===== src/rtl/uart_loader_pkg.sv =====
// Protocol constants and state encodings shared by the UART loader and its
// byte receiver.
package uart_loader_pkg;

  localparam logic [7:0] HDR_BASE = 8'hA0;
  localparam logic [7:0] END_MARK = 8'hFF;
  localparam logic [7:0] ACK      = 8'h06;
  localparam logic [7:0] NAK      = 8'h15;

  typedef enum logic [2:0] {
    ST_IDLE_HDR,
    ST_CNT_LO,
    ST_CNT_HI,
    ST_DATA,
    ST_END
  } parse_state_e;

  typedef enum logic [1:0] {
    RX_IDLE,
    RX_START,
    RX_DATA,
    RX_STOP
  } rx_state_e;

  typedef enum logic [1:0] {
    TX_IDLE,
    TX_START,
    TX_DATA,
    TX_STOP
  } tx_state_e;

endpackage


===== src/rtl/uart_byte_rx.sv =====
// 8N1 byte receiver: synchronises the asynchronous rx pin, finds the start
// bit centre and samples data/stop bits one bit period apart.
module uart_byte_rx
  import uart_loader_pkg::*;
#(
  parameter int CLKS_PER_BIT = 87
) (
  input  logic       clk_uart,
  input  logic       uart_rst_n,
  input  logic       rx,
  output logic [7:0] rx_byte,
  output logic       rx_valid,
  output logic       frame_err
);

  localparam int CW = $clog2(CLKS_PER_BIT);
  localparam logic [CW-1:0] BIT_LAST  = CW'(CLKS_PER_BIT - 1);
  localparam logic [CW-1:0] HALF_LAST = CW'(CLKS_PER_BIT / 2 - 1);

  logic          meta_q, sync_q, prev_q;
  rx_state_e     state_q, state_d;
  logic [CW-1:0] cnt_q, cnt_d;
  logic [2:0]    bit_q, bit_d;
  logic [7:0]    shift_q, shift_d;
  logic          valid_q, valid_d;
  logic          ferr_q, ferr_d;

  always_ff @(posedge clk_uart or negedge uart_rst_n) begin
    if (!uart_rst_n) begin
      meta_q  <= 1'b1;
      sync_q  <= 1'b1;
      prev_q  <= 1'b1;
      state_q <= RX_IDLE;
      cnt_q   <= '0;
      bit_q   <= '0;
      shift_q <= '0;
      valid_q <= 1'b0;
      ferr_q  <= 1'b0;
    end else begin
      meta_q  <= rx;
      sync_q  <= meta_q;
      prev_q  <= sync_q;
      state_q <= state_d;
      cnt_q   <= cnt_d;
      bit_q   <= bit_d;
      shift_q <= shift_d;
      valid_q <= valid_d;
      ferr_q  <= ferr_d;
    end
  end

  always_comb begin
    state_d = state_q;
    cnt_d   = cnt_q + 1'b1;
    bit_d   = bit_q;
    shift_d = shift_q;
    valid_d = 1'b0;
    ferr_d  = 1'b0;
    case (state_q)
      RX_IDLE: begin
        cnt_d = '0;
        if (prev_q && !sync_q) state_d = RX_START;
      end
      RX_START: begin
        // A start bit that is already high again at its centre was a glitch.
        if (cnt_q == HALF_LAST) begin
          cnt_d   = '0;
          bit_d   = '0;
          state_d = sync_q ? RX_IDLE : RX_DATA;
        end
      end
      RX_DATA: begin
        if (cnt_q == BIT_LAST) begin
          cnt_d   = '0;
          shift_d = {sync_q, shift_q[7:1]};
          bit_d   = bit_q + 1'b1;
          if (bit_q == 3'd7) state_d = RX_STOP;
        end
      end
      RX_STOP: begin
        if (cnt_q == BIT_LAST) begin
          cnt_d   = '0;
          state_d = RX_IDLE;
          if (sync_q) valid_d = 1'b1;
          else        ferr_d  = 1'b1;
        end
      end
      default: state_d = RX_IDLE;
    endcase
  end

  assign rx_byte   = shift_q;
  assign rx_valid  = valid_q;
  assign frame_err = ferr_q;

endmodule


===== src/rtl/uart_loader.sv =====
// UART memory loader: parses header/count/data records into little-endian
// words, strobes them into the selected bank and answers each record with ACK/NAK.
module uart_loader
  import uart_loader_pkg::*;
#(
  parameter int DATA_WIDTH   = 32,
  parameter int ADDR_WIDTH   = 14,
  parameter int NUM_BANKS    = 2,
  parameter int CLKS_PER_BIT = 87
) (
  input  logic                  clk_uart,
  input  logic                  uart_rst_n,
  input  logic                  uart_rx,
  output logic                  uart_tx,
  output logic [ADDR_WIDTH-1:0] uart_addr,
  output logic [DATA_WIDTH-1:0] uart_data,
  output logic [NUM_BANKS-1:0]  uart_bank,
  output logic                  uart_write_enable,
  output logic                  uart_complete,
  output logic                  uart_error
);

  localparam int BYTES = DATA_WIDTH / 8;
  localparam int IW    = (BYTES > 1) ? $clog2(BYTES) : 1;
  localparam logic [IW-1:0] IDX_LAST = IW'(BYTES - 1);
  localparam int CW = $clog2(CLKS_PER_BIT);
  localparam logic [CW-1:0] BIT_LAST = CW'(CLKS_PER_BIT - 1);

  logic [7:0] rx_byte;
  logic       rx_valid, rx_ferr;

  uart_byte_rx #(.CLKS_PER_BIT(CLKS_PER_BIT)) u_byte_rx (
    .clk_uart  (clk_uart),
    .uart_rst_n(uart_rst_n),
    .rx        (uart_rx),
    .rx_byte   (rx_byte),
    .rx_valid  (rx_valid),
    .frame_err (rx_ferr)
  );

  // ---------------- parser ----------------
  parse_state_e          st_q, st_d;
  logic [NUM_BANKS-1:0]  bank_q, bank_d;
  logic [ADDR_WIDTH-1:0] addr_q, addr_d;
  logic [DATA_WIDTH-1:0] data_q, data_d;
  logic [IW-1:0]         idx_q, idx_d;
  logic [7:0]            cnt_lo_q, cnt_lo_d;
  logic [15:0]           words_q, words_d;
  logic                  we_q, we_d;
  logic                  complete_q, error_q;
  logic                  complete_set, error_set;
  logic                  tx_req;
  logic [7:0]            tx_req_byte;
  logic [7:0]            hdr_off;

  always_ff @(posedge clk_uart or negedge uart_rst_n) begin
    if (!uart_rst_n) begin
      st_q       <= ST_IDLE_HDR;
      bank_q     <= '0;
      addr_q     <= '0;
      data_q     <= '0;
      idx_q      <= '0;
      cnt_lo_q   <= '0;
      words_q    <= '0;
      we_q       <= 1'b0;
      complete_q <= 1'b0;
      error_q    <= 1'b0;
    end else begin
      st_q       <= st_d;
      bank_q     <= bank_d;
      addr_q     <= addr_d;
      data_q     <= data_d;
      idx_q      <= idx_d;
      cnt_lo_q   <= cnt_lo_d;
      words_q    <= words_d;
      we_q       <= we_d;
      complete_q <= complete_q | complete_set;
      error_q    <= error_q | error_set;
    end
  end

  always_comb begin
    st_d         = st_q;
    bank_d       = bank_q;
    addr_d       = we_q ? addr_q + 1'b1 : addr_q;
    data_d       = data_q;
    idx_d        = idx_q;
    cnt_lo_d     = cnt_lo_q;
    words_d      = words_q;
    we_d         = 1'b0;
    complete_set = 1'b0;
    error_set    = 1'b0;
    tx_req       = 1'b0;
    tx_req_byte  = ACK;
    hdr_off      = rx_byte - HDR_BASE;

    // A framing error abandons whatever record was in flight.
    if (rx_ferr && st_q != ST_END) begin
      error_set   = 1'b1;
      tx_req      = 1'b1;
      tx_req_byte = NAK;
      idx_d       = '0;
      st_d        = ST_IDLE_HDR;
    end else if (rx_valid) begin
      case (st_q)
        ST_IDLE_HDR: begin
          if (hdr_off < 8'(NUM_BANKS)) begin
            bank_d = NUM_BANKS'(1) << hdr_off;
            addr_d = '0;
            idx_d  = '0;
            st_d   = ST_CNT_LO;
          end else if (rx_byte == END_MARK) begin
            complete_set = 1'b1;
            tx_req       = 1'b1;
            st_d         = ST_END;
          end else begin
            error_set   = 1'b1;
            tx_req      = 1'b1;
            tx_req_byte = NAK;
          end
        end
        ST_CNT_LO: begin
          cnt_lo_d = rx_byte;
          st_d     = ST_CNT_HI;
        end
        ST_CNT_HI: begin
          words_d = {rx_byte, cnt_lo_q};
          if ({rx_byte, cnt_lo_q} == 16'd0) begin
            tx_req = 1'b1;
            st_d   = ST_IDLE_HDR;
          end else begin
            st_d = ST_DATA;
          end
        end
        ST_DATA: begin
          for (int k = 0; k < BYTES; k++) begin
            if (idx_q == IW'(k)) data_d[8*k +: 8] = rx_byte;
          end
          if (idx_q == IDX_LAST) begin
            idx_d   = '0;
            we_d    = 1'b1;
            words_d = words_q - 16'd1;
            if (words_q == 16'd1) begin
              tx_req = 1'b1;
              st_d   = ST_IDLE_HDR;
            end
          end else begin
            idx_d = idx_q + 1'b1;
          end
        end
        default: ; // ST_END swallows everything until reset
      endcase
    end
  end

  assign uart_addr         = addr_q;
  assign uart_data         = data_q;
  assign uart_bank         = bank_q;
  assign uart_write_enable = we_q;
  assign uart_complete     = complete_q | complete_set;
  assign uart_error        = error_q | error_set;

  // ---------------- transmitter ----------------
  tx_state_e     tx_st_q, tx_st_d;
  logic [7:0]    tx_shift_q, tx_shift_d;
  logic [CW-1:0] tx_cnt_q, tx_cnt_d;
  logic [2:0]    tx_bit_q, tx_bit_d;
  logic          pend_valid_q, pend_valid_d;
  logic [7:0]    pend_byte_q, pend_byte_d;
  logic          tx_load;
  logic [7:0]    tx_load_byte;

  always_ff @(posedge clk_uart or negedge uart_rst_n) begin
    if (!uart_rst_n) begin
      tx_st_q      <= TX_IDLE;
      tx_shift_q   <= '0;
      tx_cnt_q     <= '0;
      tx_bit_q     <= '0;
      pend_valid_q <= 1'b0;
      pend_byte_q  <= '0;
    end else begin
      tx_st_q      <= tx_st_d;
      tx_shift_q   <= tx_shift_d;
      tx_cnt_q     <= tx_cnt_d;
      tx_bit_q     <= tx_bit_d;
      pend_valid_q <= pend_valid_d;
      pend_byte_q  <= pend_byte_d;
    end
  end

  always_comb begin
    tx_load      = 1'b0;
    tx_load_byte = pend_byte_q;
    pend_valid_d = pend_valid_q;
    pend_byte_d  = pend_byte_q;
    if (tx_st_q == TX_IDLE) begin
      if (pend_valid_q) begin
        tx_load      = 1'b1;
        pend_valid_d = 1'b0;
      end else if (tx_req) begin
        tx_load      = 1'b1;
        tx_load_byte = tx_req_byte;
      end
    end
    // A request not sent straight away takes the slot if it is (or just became) free.
    if (tx_req && !(tx_load && !pend_valid_q) && !pend_valid_d) begin
      pend_valid_d = 1'b1;
      pend_byte_d  = tx_req_byte;
    end
  end

  always_comb begin
    tx_st_d    = tx_st_q;
    tx_shift_d = tx_shift_q;
    tx_cnt_d   = tx_cnt_q + 1'b1;
    tx_bit_d   = tx_bit_q;
    case (tx_st_q)
      TX_IDLE: begin
        tx_cnt_d = '0;
        if (tx_load) begin
          tx_shift_d = tx_load_byte;
          tx_st_d    = TX_START;
        end
      end
      TX_START: begin
        if (tx_cnt_q == BIT_LAST) begin
          tx_cnt_d = '0;
          tx_bit_d = '0;
          tx_st_d  = TX_DATA;
        end
      end
      TX_DATA: begin
        if (tx_cnt_q == BIT_LAST) begin
          tx_cnt_d   = '0;
          tx_shift_d = {1'b0, tx_shift_q[7:1]};
          tx_bit_d   = tx_bit_q + 1'b1;
          if (tx_bit_q == 3'd7) tx_st_d = TX_STOP;
        end
      end
      TX_STOP: begin
        if (tx_cnt_q == BIT_LAST) begin
          tx_cnt_d = '0;
          tx_st_d  = TX_IDLE;
        end
      end
      default: tx_st_d = TX_IDLE;
    endcase
  end

  always_comb begin
    case (tx_st_q)
      TX_START: uart_tx = 1'b0;
      TX_DATA:  uart_tx = tx_shift_q[0];
      default:  uart_tx = 1'b1;
    endcase
  end

endmodule


===== config.mk =====
export PLATFORM = ihp-sg13g2
export DESIGN_NAME = uart_loader
export DESIGN_NICKNAME = d
export VERILOG_FILES = /design/src/rtl/uart_loader_pkg.sv /design/src/rtl/uart_byte_rx.sv /design/src/rtl/uart_loader.sv
export SDC_FILE = /design/constraint.sdc
export NUM_CORES = 1
export LEC_CHECK = 0
export BUFFER_PORTS_ARGS = -buffer_cell sg13g2_buf_2
export CAP_MARGIN = 5
export CORE_ASPECT_RATIO = 1.25
export CORE_UTILIZATION = 53
export CTS_CLUSTER_SIZE = 5
export DETAILED_ROUTE_END_ITERATION = 8
export PLACE_DENSITY_LB_ADDON = 0.05
export SETUP_SLACK_MARGIN = 0.4
export SYNTH_ARGS = -nofsm -noshare
export SYNTH_HDL_FRONTEND = slang
export SYNTH_SLANG_ARGS = --single-unit

===== constraint.sdc =====
create_clock -name clk_uart -period 1.4 [get_ports clk_uart]
set_input_delay 0.21 -clock clk_uart [delete_from_list [all_inputs] [get_ports clk_uart]]
set_output_delay 0.21 -clock clk_uart [all_outputs]
set_load 0.01 [all_outputs]

==> results of run 1 <==
cell families after synthesis:
family,count (synthesis)
simple gates,225
flops,126
compound gates,97
buf+inv,71
mux,51
xor+xnor,27
power breakdown:
part	internal (W)	total, W	switching [W]
clock network	0.00341	0.00477	0.00135
logic	0.000203	0.000401	0.000198
registers	0.00499	0.00505	0.0000659
synthesized netlist by cell type (all sizes together):
| library cell | n | area share, % |
|---|---|---|
| or4 | 5 | 0.68 |
| o21ai | 51 | 4.1 |
| a221oi | 1 | 0.13 |
| nor4 | 11 | 1.3 |
| a22oi | 10 | 0.97 |
| nand3 | 24 | 1.9 |
| inv | 24 | 1.2 |
| xor2 | 16 | 2.1 |
| xnor2 | 11 | 1.4 |
| nand2 | 39 | 2.5 |
| nor3 | 15 | 1.3 |
| nor2b | 8 | 0.65 |
| nor2 | 57 | 3.7 |
| or2 | 6 | 0.48 |
| dfrbpq | 126 | 55 |
| and3 | 3 | 0.34 |
| and2 | 12 | 0.97 |
| mux2 | 51 | 8.4 |
| nand4 | 9 | 0.87 |
| nand3b | 7 | 0.79 |
| buf | 47 | 5.4 |
| a21o | 3 | 0.34 |
| nand2b | 19 | 1.6 |
| or3 | 3 | 0.36 |
| a21oi | 32 | 2.6 |
| and4 | 7 | 0.94 |
area by class of cell:
| type | instances | share of cell area, % |
|---|---|---|
| Clock buffer | 53 | 9.62 |
| Multi-Input combinational cell | 400 | 29.6 |
| Inverter | 24 | 0.865 |
| Sequential cell | 126 | 39.1 |
| Timing Repair Buffer | 275 | 20.8 |
| Clock inverter | 2 | 0.0683 |
repair_timing:
item / CTS / global route
setup buffers: 83 / 54
gates resized for setup: 154 / 90
setup endpoints to repair: 108 / 120
pin swaps: 53 / 58
endpoints found under the hold margin: 1 / 0
hold buffers: 1 / 0
registers in the layout (all words and copies together) (netlist names), 2 cells and up:
name / flops
u_byte_rx.bit_q: 3
tx_st_q: 2
idx_q: 2
tx_bit_q: 3
uart_addr: 14
pend_byte_q: 3
u_byte_rx.rx_byte: 8
tx_shift_q: 5
u_byte_rx.cnt_q: 7
words_q: 16
u_byte_rx.state_q: 2
uart_data: 32
tx_cnt_q: 7
uart_bank: 2
cnt_lo_q: 8
st_q: 3
metal layers:
layer   global-route usage [%]  vias to the layer above  share of wire, %
Metal1                       -                     2728                 -
Metal2                    25.4                     2515                57
Metal3                    13.1                      208                37
Metal4                   0.164                        4               5.3
Metal5                       0                        -             0.038
worst min path at each step:
stage | start | endpoint | slack, ns | depth (start not counted)
finish | uart_rst_n | u_byte_rx.rx_byte[1]$_DFFE_PN0P_ | 0.12 | 1
global route | uart_rst_n | u_byte_rx.rx_byte[1]$_DFFE_PN0P_ | 0.11 | 1
CTS | uart_rst_n | u_byte_rx.rx_byte[1]$_DFFE_PN0P_ | 0.11 | 1
detailed placement | u_byte_rx.meta_q$_DFF_PN1_ | u_byte_rx.sync_q$_DFF_PN1_ | 0.19 | 0
global placement | u_byte_rx.meta_q$_DFF_PN1_ | u_byte_rx.sync_q$_DFF_PN1_ | 0.19 | 0
floorplan | u_byte_rx.meta_q$_DFF_PN1_ | u_byte_rx.sync_q$_DFF_PN1_ | 0.18 | 0
worst max-delay path: stages (launching register included):
cell,delay (ns)
dfrbpq_2,0.19
buf_8,0.07
nand4_1,0.15
nor2_2,0.15
nor3_2,0.07
nor2_2,0.07
nand2b_1,0.08
buf_2,0.10
metrics by stage:
| stage | worst slack, ns | cells |
|---|---|---|
| finish | -0.0424 | 880 |
| global route | -0.126 | 880 |
| CTS | -0.0146 | 826 |
| detailed placement | 0.0643 | 687 |
| global placement | 0.0958 | 687 |
| floorplan | 0.0528 | 597 |
==> summary.md, run 1 <==
| Metric | Value |
|---|---|
| Unrepaired setup endpoints after global routing | `true` |
| Hold Violations, Final | `0` |
| Full die area | `0.0327 sq mm` |
| Tot Pwr | `0.0102 W` |
| Worst Tran Pin Value | `0.285 ns` |
| Final WS setup | `-0.0424 ns` |
| Post-Synthesis Cells | `597` |
| # setup viols final | `4` |
| Antenna viol nets, final | `0` |
| Vias in the first global route | `5296` |
| Root Buffer | `buf_8` |
| Post-synth net total | `600` |
| Hold Path Class | `input port to asynchronous set/reset pin` |
| Commonest non-fill, non-tap cell in the layout | `buf_1` |
| # clock sinks | `126` |
| Share of cells above drive strength 1 | `38.1%` |
| Seq/Total Area, Yosys | `~55%` |
| H-tree Lvls | `5` |
| DR vias | `5455` |
| Starting DRC count in detailed routing | `298` |
| Initial core utilization | `54.6%` |
| Worst Setup SP | `u_byte_rx.rx_byte[0]$_DFFE_PN0P_` |
| ANT cells | `0` |
| Avg Inst Size Synth | `18.8 sq um` |
| Wire length on Metal2 | `13600 um` |
| Worst flop-to-flop path startpoint | `u_byte_rx.rx_valid$_DFF_PN0_` |
| DR WL Metal4 | `between 1000 and 1500 um` |
| Minimum setup slack among reg-to-reg paths | `-0.04 ns` |
| Post-DP Area | `~0.012 sq mm` |
| Max FO, Critical Path | `3` |
| Failing checks | `fanout limit, setup timing` |
| Multi-input gate area | `0.00472 sq mm` |
| Final net count | `879` |
| Max-fanout violation count | `1` |
| Input/output buffers | `54` |
| Area Overhead vs Synth | `42.0%` |
| CTS tree | `done` |
| R2R Path End | `tx_shift_q[1]$_DFFE_PN0P_` |
| Fill cells | `744` |
| Largest family of logic cells by synthesized area | `simple AND/OR/NAND/NOR gates` |
| Final period util | `103%` |
| Width of the die | `around 170 um` |
| Rel. slew slack | `88.6%` |
| # IOs | `55` |
| Post-layout min period | `1.44 ns` |
| Vias per inst | `roughly 6.2` |
| Hold_ws | `0.116 ns` |
| CP Capture Type | `output pin` |
| Post-route cell area | `~0.016 sq mm` |
| Largest net degree at the start of global routing | `17` |
| Die height | `approximately 200 um` |
| Initial antenna violation count | `0` |
| TritonCTS Buffers | `49` |
| Peak supply drop | `18.2 mV` |
| GR Util All Layers | `9.36%` |
| Critical Path AT | `1.23 ns` |
| Critical path capture point | `uart_error` |
| R2R depth | `13` |
| Tap cell count | `0` |
| Most used cells in the layout excluding fill and tap cells | `buf_1 (126), dfrbpq_1 (97), buf_2 (94)` |
| Avg WL per Cell | `approximately 27 um` |
| Top achievable clock speed | `693 MHz` |
| Register Area | `0.00623 sq mm` |
| PD cells | `around 640 mW/mm^2` |
| Reg clk slew, reported paths | `0.02 ns` |
| Status | `finished with violations` |
| DRC Markers | `0` |
| Overflow after GRT | `0` |
| Final Core Density | `between 70% and 80%` |
| Final GP Congestion | `0.545` |
| Wirelength, routed | `23600 um` |
| Post-DP HPWL | `13900 um` |
| Initial DRT Pass Iterations | `4` |
| Synthesis Warnings | `1` |
| Worst skew pair latency | `0.36 ns` |
| CTS Buffer Depth | `3` |
| Register bit total from synthesis | `126` |
| Layout Skew | `0.00450 ns` |
| Final TNS setup | `-0.128 ns` |
| Critical path type | `flip-flop to output pin` |
| CORE AREA | `approximately 0.021 sq mm` |
| Final Max Tran Viols | `0` |
| CP Launch Type | `flip-flop` |
| First-pass GRT wire length | `~35000 um` |
| Post-synthesis simple-gate area fraction | `18.4%` |
| DR WL Metal3 | `8790 um` |
| P_leak | `463 nW` |
| Post-synthesis xor/xnor area fraction | `3.49%` |
| Num rows | `42` |
| Number of library cell types mapped by synthesis | `39` |
| Mux cell area share after synthesis | `8.36%` |
| Number of max-cap violations | `0` |
| Compound-Gate Fraction of Synth Area | `8.19%` |
| Syn Std Cell Area | `0.0112 sq mm` |
| CP Data Required Time | `roughly 1.2 ns` |
No activity file was read; power rests on OpenSTA's default activity.
==> run 2, diff against run 1 <==
--- a/config.mk
+++ b/config.mk
@@ -8,11 +8,12 @@
 export BUFFER_PORTS_ARGS = -buffer_cell sg13g2_buf_2
 export CAP_MARGIN = 5
 export CORE_ASPECT_RATIO = 1.25
-export CORE_UTILIZATION = 53
+export CORE_UTILIZATION = 64
 export CTS_CLUSTER_SIZE = 5
 export DETAILED_ROUTE_END_ITERATION = 8
 export PLACE_DENSITY_LB_ADDON = 0.05
 export SETUP_SLACK_MARGIN = 0.4
+export SLEW_MARGIN = 40
 export SYNTH_ARGS = -nofsm -noshare
 export SYNTH_HDL_FRONTEND = slang
 export SYNTH_SLANG_ARGS = --single-unit
==> constraint.sdc (replaced) <==
create_clock -name clk_uart -period 1.86 [get_ports clk_uart]
set_input_delay 0.279 -clock clk_uart [delete_from_list [all_inputs] [get_ports clk_uart]]
set_output_delay 0.279 -clock clk_uart [all_outputs]
set_load 0.01 [all_outputs]
==> run 2 against run 1 <==
The run ends with fanout limit unresolved. Final cell count fell by 15%. Via count fell by 9.5%. Highest routed layer unchanged. Largest power group unchanged. Sequential cell count did not move. Clock-buffer cell count fell by 4. Power fell by 26%. First-iteration DRC count rose by 22%. Core utilization rose by 1.8 points.
==> summary.md, run 2 (same netlist as run 1, synthesis figures left out) <==
| Metric | Value |
|---|---|
| Final GP Congestion | `0.518 (-5.1%)` |
| Fill cells | `620 (-17%)` |
| DR vias | `4937 (-9.5%)` |
| Slowest CP cell | `dfrbpq_2` |
| Post-DP Area | `0.0115 sq mm (-2.7%)` |
| Worst slack at placement | `0.341 ns (+0.277 ns)` |
| Most used cells in the layout excluding fill and tap cells | `dfrbpq_1 (116), buf_1 (74), buf_2 (68)` |
| # setup viols final | `0 (-4)` |
| Flip-flop count of the largest register after layout | `32 (unchanged)` |
| Vias per inst | `6.61 (+6.6%)` |
| CP Launch Type | `flip-flop` |
| Starting DRC count in detailed routing | `363 (+22%)` |
| Antenna viol nets, final | `0 (unchanged)` |
| Overflow after GRT | `0 (unchanged)` |
| Max FO, Critical Path | `3 (unchanged)` |
| ANT cells | `0 (unchanged)` |
| Max-fanout violation count | `1 (unchanged)` |
| CP Data Required Time | `1.58 ns (+0.39 ns)` |
| H-tree Lvls | `5 (unchanged)` |
| GR Util All Layers | `9.60% (+0.24 points)` |
| Number of max-cap violations | `0 (unchanged)` |
| Tot Pwr | `0.00751 W (-26%)` |
| Initial antenna violation count | `0 (unchanged)` |
| Critical Path AT | `1.20 ns (-0.03 ns)` |
| Layout Skew | `0.00633 ns (+0.00183 ns)` |
| P_leak | `335 nW (-28%)` |
| CP Capture Type | `output pin` |
| Share of cells above drive strength 1 | `21.8% (-16 points)` |
| Top achievable clock speed | `674 MHz` |
| Hold Path Class | `input port to asynchronous set/reset pin` |
| Status | `finished with violations` |
| PD cells | `559 mW/mm^2 (-13%)` |
| Die height | `183 um (-7.4%)` |
| Largest net degree at the start of global routing | `17 (unchanged)` |
| Final TNS setup | `0 ns (+0.128 ns)` |
| Multi-input gate area | `0.00439 sq mm (-7.1%)` |
| Num rows | `38 (-9.5%)` |
| Final WS setup | `0.376 ns (+0.418 ns)` |
| CTS Buffer Depth | `3 (unchanged)` |
| Worst skew pair latency | `0.36 ns (about the same)` |
| First-pass GRT wire length | `31400 um (-11%)` |
| Peak supply drop | `30.9 mV (+69%)` |
| Rel. slew slack | `89.0% (+0.40 points)` |
| Hold_ws | `0.178 ns (+0.0614 ns)` |
| Area Overhead vs Synth | `19.9%` |
| Final Max Tran Viols | `0 (unchanged)` |
| Input/output buffers | `54 (unchanged)` |
| Root Buffer | `buf_8` |
| Slowest stage delay, CP | `0.19 ns (about the same)` |
| CTS tree | `done` |
| Post-route cell area | `0.0135 sq mm (-16%)` |
| TritonCTS Buffers | `49 (unchanged)` |
| Commonest non-fill, non-tap cell in the layout | `dfrbpq_1` |
| Worst Tran Pin Value | `0.275 ns (-0.0100 ns)` |
| Unrepaired setup endpoints after global routing | `true` |
| Vias in the first global route | `4860 (-8.2%)` |
| Tap cell count | `0 (unchanged)` |
| Reg clk slew, reported paths | `0.03 ns (about the same)` |
| Initial core utilization | `66.2% (+12 points)` |
| # IOs | `55 (unchanged)` |
| Avg WL per Cell | `26.9 um (+0.10%)` |
| Post-layout min period | `1.48 ns` |
| DRC Markers | `0 (unchanged)` |
| Register Area | `0.00619 sq mm (-0.55%)` |
| Hold Violations, Final | `0 (unchanged)` |
| Cell Chain, Critical Path | `buf_8 -> or2_1 -> nor2_1 -> nand3_1 -> nand2b_1 -> buf_2` |
| Final net count | `750 (-15%)` |
| Failing checks | `fanout limit` |
| # clock sinks | `126 (unchanged)` |
| Width of the die | `153 um (-7.1%)` |
| Initial DRT Pass Iterations | `5 (+1)` |
| Full die area | `0.0281 sq mm (-14%)` |
| Final period util | `79.8%` |
| CORE AREA | `0.0170 sq mm (-18%)` |
| Wirelength, routed | `20100 um (-15%)` |
| Post-DP HPWL | `13500 um (-3.3%)` |
| Critical path type | `flip-flop to output pin` |
[run 2: cell types whose count changed in the layout (fill, tap and decap cells not counted), moves of 19 or more]
cell | previous run | this run
buf_1 | 126 | 74
buf_8 | 78 | 35
nor2_1 | 25 | 54
nor2_2 | 32 | 3
buf_2 | 94 | 68
dfrbpq_1 | 97 | 116
dfrbpq_2 | 29 | 10
[run 2: layout make-up]
cell class	count	area share (%)
Timing Repair Buffer	146	9.16
Sequential cell	126	46.0
Inverter	24	0.971
Clock inverter	2	0.0809
Multi-Input combinational cell	400	32.6
Clock buffer	49	11.2
[run 2: power breakdown]
group / internal, W / switching, W
Clock: 0.00255 / 0.00101
Sequential: 0.00375 / 0.0000467
Combinational: 0.0000616 / 0.000106
Total: 0.00635 / 0.00116
[run 2: layer usage]
metal / GRT usage (%) / up-vias / wire, um / part of all wire (%)
Metal1: - / 2457 / - / -
Metal2: 26.0 / 2307 / 11100 / 55
Metal3: 13.7 / 169 / 8090 / 40
Metal4: 0.244 / 4 / 852 / 4.2
Metal5: 0 / - / 12 / 0.060
[run 2: final timing paths]
kind	startpoint	slack (ns)	end	cells past startpoint
min in group clk_uart	u_byte_rx.meta_q$_DFF_PN1_	0.19	u_byte_rx.sync_q$_DFF_PN1_	0
hold reg to reg	u_byte_rx.meta_q$_DFF_PN1_	0.19	u_byte_rx.sync_q$_DFF_PN1_	0
hold / removal	uart_rst_n	0.18	uart_data[30]$_DFFE_PN0P_	1
max in group asynchronous	uart_rst_n	1.17	uart_addr[3]$_DFF_PN0_	3
setup / recovery	st_q[1]$_DFFE_PN0P_	0.38	uart_complete	6
setup reg to reg	u_byte_rx.rx_byte[2]$_DFFE_PN0P_	0.43	tx_shift_q[3]$_DFFE_PN0P_	7
[run 2: through the flow]
step,instances,utilization (%)
after floorplan,597,-
after global placement,660,68.0
after detailed placement,660,68.0
after CTS,723,77.7
after global routing,747,79.3
final,747,79.3
[run 2: worst max-delay path, delay by kind of cell, from the launching register on]
kind                   cells  cell delay, ns
and+or+nand+nor            4            0.47
DFF                        1            0.19
buffers and inverters      2            0.17
[run 2: repair_timing]
action | 4_1_cts | 5_1_grt
hold buffers | 0 | 1
setup buffers | 12 | 23
pin swaps | 6 | 13
endpoints found under the hold margin | 0 | 1
resized for setup | 13 | 21
setup endpoints to repair | 7 | 58
==> run 3, diff against run 2 <==
--- a/config.mk
+++ b/config.mk
@@ -5,10 +5,11 @@
 export SDC_FILE = /design/constraint.sdc
 export NUM_CORES = 1
 export LEC_CHECK = 0
+export ABC_AREA = 1
 export BUFFER_PORTS_ARGS = -buffer_cell sg13g2_buf_2
 export CAP_MARGIN = 5
 export CORE_ASPECT_RATIO = 1.25
-export CORE_UTILIZATION = 64
+export CORE_UTILIZATION = 59
 export CTS_CLUSTER_SIZE = 5
 export DETAILED_ROUTE_END_ITERATION = 8
 export PLACE_DENSITY_LB_ADDON = 0.05
==> constraint.sdc (replaced) <==
create_clock -name clk_uart -period 1.5 [get_ports clk_uart]
set_input_delay 0.225 -clock clk_uart [delete_from_list [all_inputs] [get_ports clk_uart]]
set_output_delay 0.225 -clock clk_uart [all_outputs]
set_load 0.01 [all_outputs]
==> run 3 against run 2 <==
The run ends with fanout limit, setup timing unresolved. Design area increased by 13%. Worst setup slack got worse by 0.38 ns. Non-clock buffer count increased by 83. Die area increased by 2.1%. Synthesized area decreased by 5.3%. Routed wire length increased by 30%. Synthesized cell count increased by 13%. Via count increased by 21%. First-iteration DRC count increased by 34%. Sequential cell count unchanged. Critical path depth increased by 11. Critical path type is now flip-flop to flip-flop. Critical endpoint is now st_q[0]$_DFFE_PN0P_. Largest cell class unchanged. Highest routed layer unchanged.
==> summary.md, run 3 <==
| Metric | Value |
|---|---|
| Unrepaired setup endpoints after global routing | `true` |
| Hold Violations, Final | `0 (unchanged)` |
| Avg Inst Size Synth | `15.7 sq um (-16%)` |
| Final period util | `100%` |
| Initial antenna violation count | `0 (unchanged)` |
| Register bit total from synthesis | `126 (unchanged)` |
| Avg WL per Cell | `27.8 um (+3.4%)` |
| Input/output buffers | `54 (unchanged)` |
| Wirelength, routed | `26000 um (+30%)` |
| Initial DRT Pass Iterations | `5 (unchanged)` |
| CP Data Required Time | `1.73 ns (+0.15 ns)` |
| R2R Path End | `st_q[0]$_DFFE_PN0P_` |
| Reg clk slew, reported paths | `0.02 ns (about the same)` |
| Commonest non-fill, non-tap cell in the layout | `buf_1` |
| Initial core utilization | `60.3% (-5.9 points)` |
| DRC Markers | `0 (unchanged)` |
| Area leader, netlist | `dfrbpq_1` |
| Worst flop-to-flop path startpoint | `st_q[2]$_DFFE_PN0P_` |
| CORE AREA | `0.0176 sq mm (+3.9%)` |
| DR WL Metal3 | `9100 um (+12%)` |
| Flip-flop count of the largest register after layout | `32 (unchanged)` |
| Vias per inst | `6.36 (-3.8%)` |
| Critical Path AT | `1.73 ns (+0.53 ns)` |
| Post-route cell area | `0.0151 sq mm (+13%)` |
| Final Core Density | `85.9% (+6.6 points)` |
| Minimum setup slack among reg-to-reg paths | `-0.005 ns (-0.44 ns)` |
| Post-DP HPWL | `13600 um (+1.2%)` |
| # IOs | `55 (unchanged)` |
| Worst skew pair latency | `0.36 ns (about the same)` |
| Placed cells | `767 (+16%)` |
| Max FO, Critical Path | `5 (+2)` |
| CP Launch Type | `flip-flop` |
| Share of cells above drive strength 1 | `34.4% (+13 points)` |
| Worst slack at placement | `0.0791 ns (-0.262 ns)` |
| # clock sinks | `126 (unchanged)` |
| Critical path type | `flip-flop to flip-flop` |
| Most numerous cell in the Yosys netlist | `dfrbpq_1` |
| Tap cell count | `0 (unchanged)` |
| Post-layout min period | `1.51 ns` |
| Peak supply drop | `10.1 mV (-67%)` |
| Hold_ws | `0.200 ns (+0.0226 ns)` |
| Critical path capture point | `st_q[0]$_DFFE_PN0P_` |
| Final Max Tran Viols | `0 (unchanged)` |
| Antenna viol nets, final | `0 (unchanged)` |
| Final net count | `936 (+25%)` |
| Final WS setup | `-0.00537 ns (-0.381 ns)` |
| Starting DRC count in detailed routing | `487 (+34%)` |
| H-tree Lvls | `5 (unchanged)` |
| DR WL Metal4 | `2400 um (+180%)` |
| Final GP Congestion | `0.500 (-3.3%)` |
| R2R depth | `17 (+10)` |
| Worst Setup SP | `st_q[2]$_DFFE_PN0P_` |
| GR Util All Layers | `10.6% (+0.95 points)` |
| # setup viols final | `3 (+3)` |
| Rel. slew slack | `87.8% (-1.2 points)` |
| Most used cells in the layout excluding fill and tap cells | `buf_1 (108), dfrbpq_1 (103), buf_2 (85)` |
| Die height | `185 um (+1.1%)` |
| ANT cells | `0 (unchanged)` |
| Num rows | `39 (+2.6%)` |
| Failing checks | `fanout limit, setup timing` |
| Max-fanout violation count | `1 (unchanged)` |
| Top achievable clock speed | `664 MHz` |
| Largest net degree at the start of global routing | `17 (unchanged)` |
| Synth Flop Type | `dfrbpq_1` |
| Status | `finished with violations` |
| TritonCTS Buffers | `49 (unchanged)` |
| Syn Std Cell Area | `0.0106 sq mm (-5.3%)` |
| Wire length on Metal2 | `14500 um (+30%)` |
| CP Capture Type | `flip-flop` |
| Number of library cell types mapped by synthesis | `28 (-28%)` |
| Root Buffer | `buf_8` |
| CTS Buffer Depth | `3 (unchanged)` |
| Width of the die | `155 um (+1.0%)` |
| Worst Tran Pin Value | `0.306 ns (+0.0301 ns)` |
| Commonest cells in the netlist | `dfrbpq_1 (126), nand2_1 (109), nor2_1 (96)` |
| CTS tree | `done` |
| Vias in the first global route | `5432 (+12%)` |
| P_leak | `320 nW (-4.4%)` |
| First-pass GRT wire length | `35000 um (+12%)` |
| DR vias | `5950 (+21%)` |
| Synthesis Warnings | `1 (unchanged)` |
| Post-synth net total | `678 (+13%)` |
| Area Overhead vs Synth | `42.5%` |
| Number of max-cap violations | `0 (unchanged)` |
| Layout Skew | `0.00611 ns (-0.000223 ns)` |
| PD cells | `626 mW/mm^2 (+12%)` |
| Top-area cell type share of the netlist area | `58.1% (+3.1 points)` |
| Post-Layout Cell Count | `936 (+25%)` |
| Post-DP Area | `0.0115 sq mm (-0.25%)` |
| Post-Synthesis Cells | `675 (+13%)` |
| Full die area | `0.0287 sq mm (+2.1%)` |
| Hold Path Class | `flip-flop to flip-flop` |
| Seq/Total Area, Yosys | `58.1% (+3.1 points)` |
| Most area-consuming cells after synthesis | `dfrbpq_1 (58%), nand2_1 (7.4%), nor2_1 (6.6%), o21ai_1 (6.2%), inv_1 (4.1%)` |
| Overflow after GRT | `0 (unchanged)` |
==> run 3: changes by cell type after synthesis, sizes merged, moves of 25 or more <==
| cell | change |
|---|---|
| mux2 | -50 |
| nand2 | +73 |
| nor2 | +42 |
| inv | +59 |
| nor3 | +27 |
| buf | -25 |
==> run 3: metal layers <==
layer   GRT usage (%)  part of all wire [%]
Metal2           29.8                    56
Metal3           14.0                    35
Metal4          0.351                   9.2
Metal5              0                 0.023
==> run 3: per-stage QoR <==
stage / total power [W] / TNS [ns]
6_report: 0.00948 / -0.0117
5_1_grt: 0.00969 / -1.65
4_1_cts: 0.00939 / 0
3_5_place_dp: 0.00492 / 0
3_3_place_gp: 0.00490 / 0
2_1_floorplan: 0.00482 / 0
==> run 3: cell families after synthesis <==
kind of cell,after synthesis,share of synthesized area [%]
AOI/OAI and AO/OA,134,11.9
xor gates and xnor gates,5,0.683
buffers and inverters,105,6.03
DFF,126,58.1
muxes,1,0.171
and+or+nand+nor,304,23.1
==> run 3: how the worst min path moves through the flow <==
stage | slack, ns | end | cells after the start | from
CTS | 0.20 | u_byte_rx.sync_q$_DFF_PN1_ | 0 | u_byte_rx.meta_q$_DFF_PN1_
detailed placement | 0.19 | u_byte_rx.sync_q$_DFF_PN1_ | 0 | u_byte_rx.meta_q$_DFF_PN1_
global route | 0.20 | u_byte_rx.sync_q$_DFF_PN1_ | 0 | u_byte_rx.meta_q$_DFF_PN1_
global placement | 0.19 | u_byte_rx.sync_q$_DFF_PN1_ | 0 | u_byte_rx.meta_q$_DFF_PN1_
finish | 0.20 | u_byte_rx.sync_q$_DFF_PN1_ | 0 | u_byte_rx.meta_q$_DFF_PN1_
floorplan | 0.18 | u_byte_rx.sync_q$_DFF_PN1_ | 0 | u_byte_rx.meta_q$_DFF_PN1_
==> run 3: final cells by class <==
cell class,instances,area [sq um]
repair buffers,229,2640
clock buffers,52,1530
clock inverters,2,10.9
inverters,83,495
flip-flops and latches,126,6210
multi-input cells,444,4260
fillers,506,2480
==> run 3: critical path, cell delays in order, from the launching register on <==
cell	delay [ns]
dfrbpq_2	0.20
inv_4	0.04
buf_8	0.07
buf_8	0.07
buf_8	0.07
buf_8	0.07
buf_8	0.07
buf_8	0.07
buf_2	0.07
buf_1	0.06
buf_1	0.06
buf_1	0.06
buf_2	0.07
nand3_1	0.04
o21ai_1	0.06
buf_2	0.11
buf_2	0.09
o21ai_1	0.09
==> run 3: what timing repair did <==
item,in CTS,in global routing
setup endpoints to repair,96,110
setup buffers,91,23
gates resized for setup,115,92
hold buffers,1,0
endpoints found under the hold margin,1,0
pin swaps,33,31
==> run 3: power breakdown <==
group          internal [W]  total, W  switching [W]
Clock               0.00318   0.00446        0.00128
Sequential          0.00465   0.00469      0.0000461
Combinational      0.000105  0.000331       0.000225
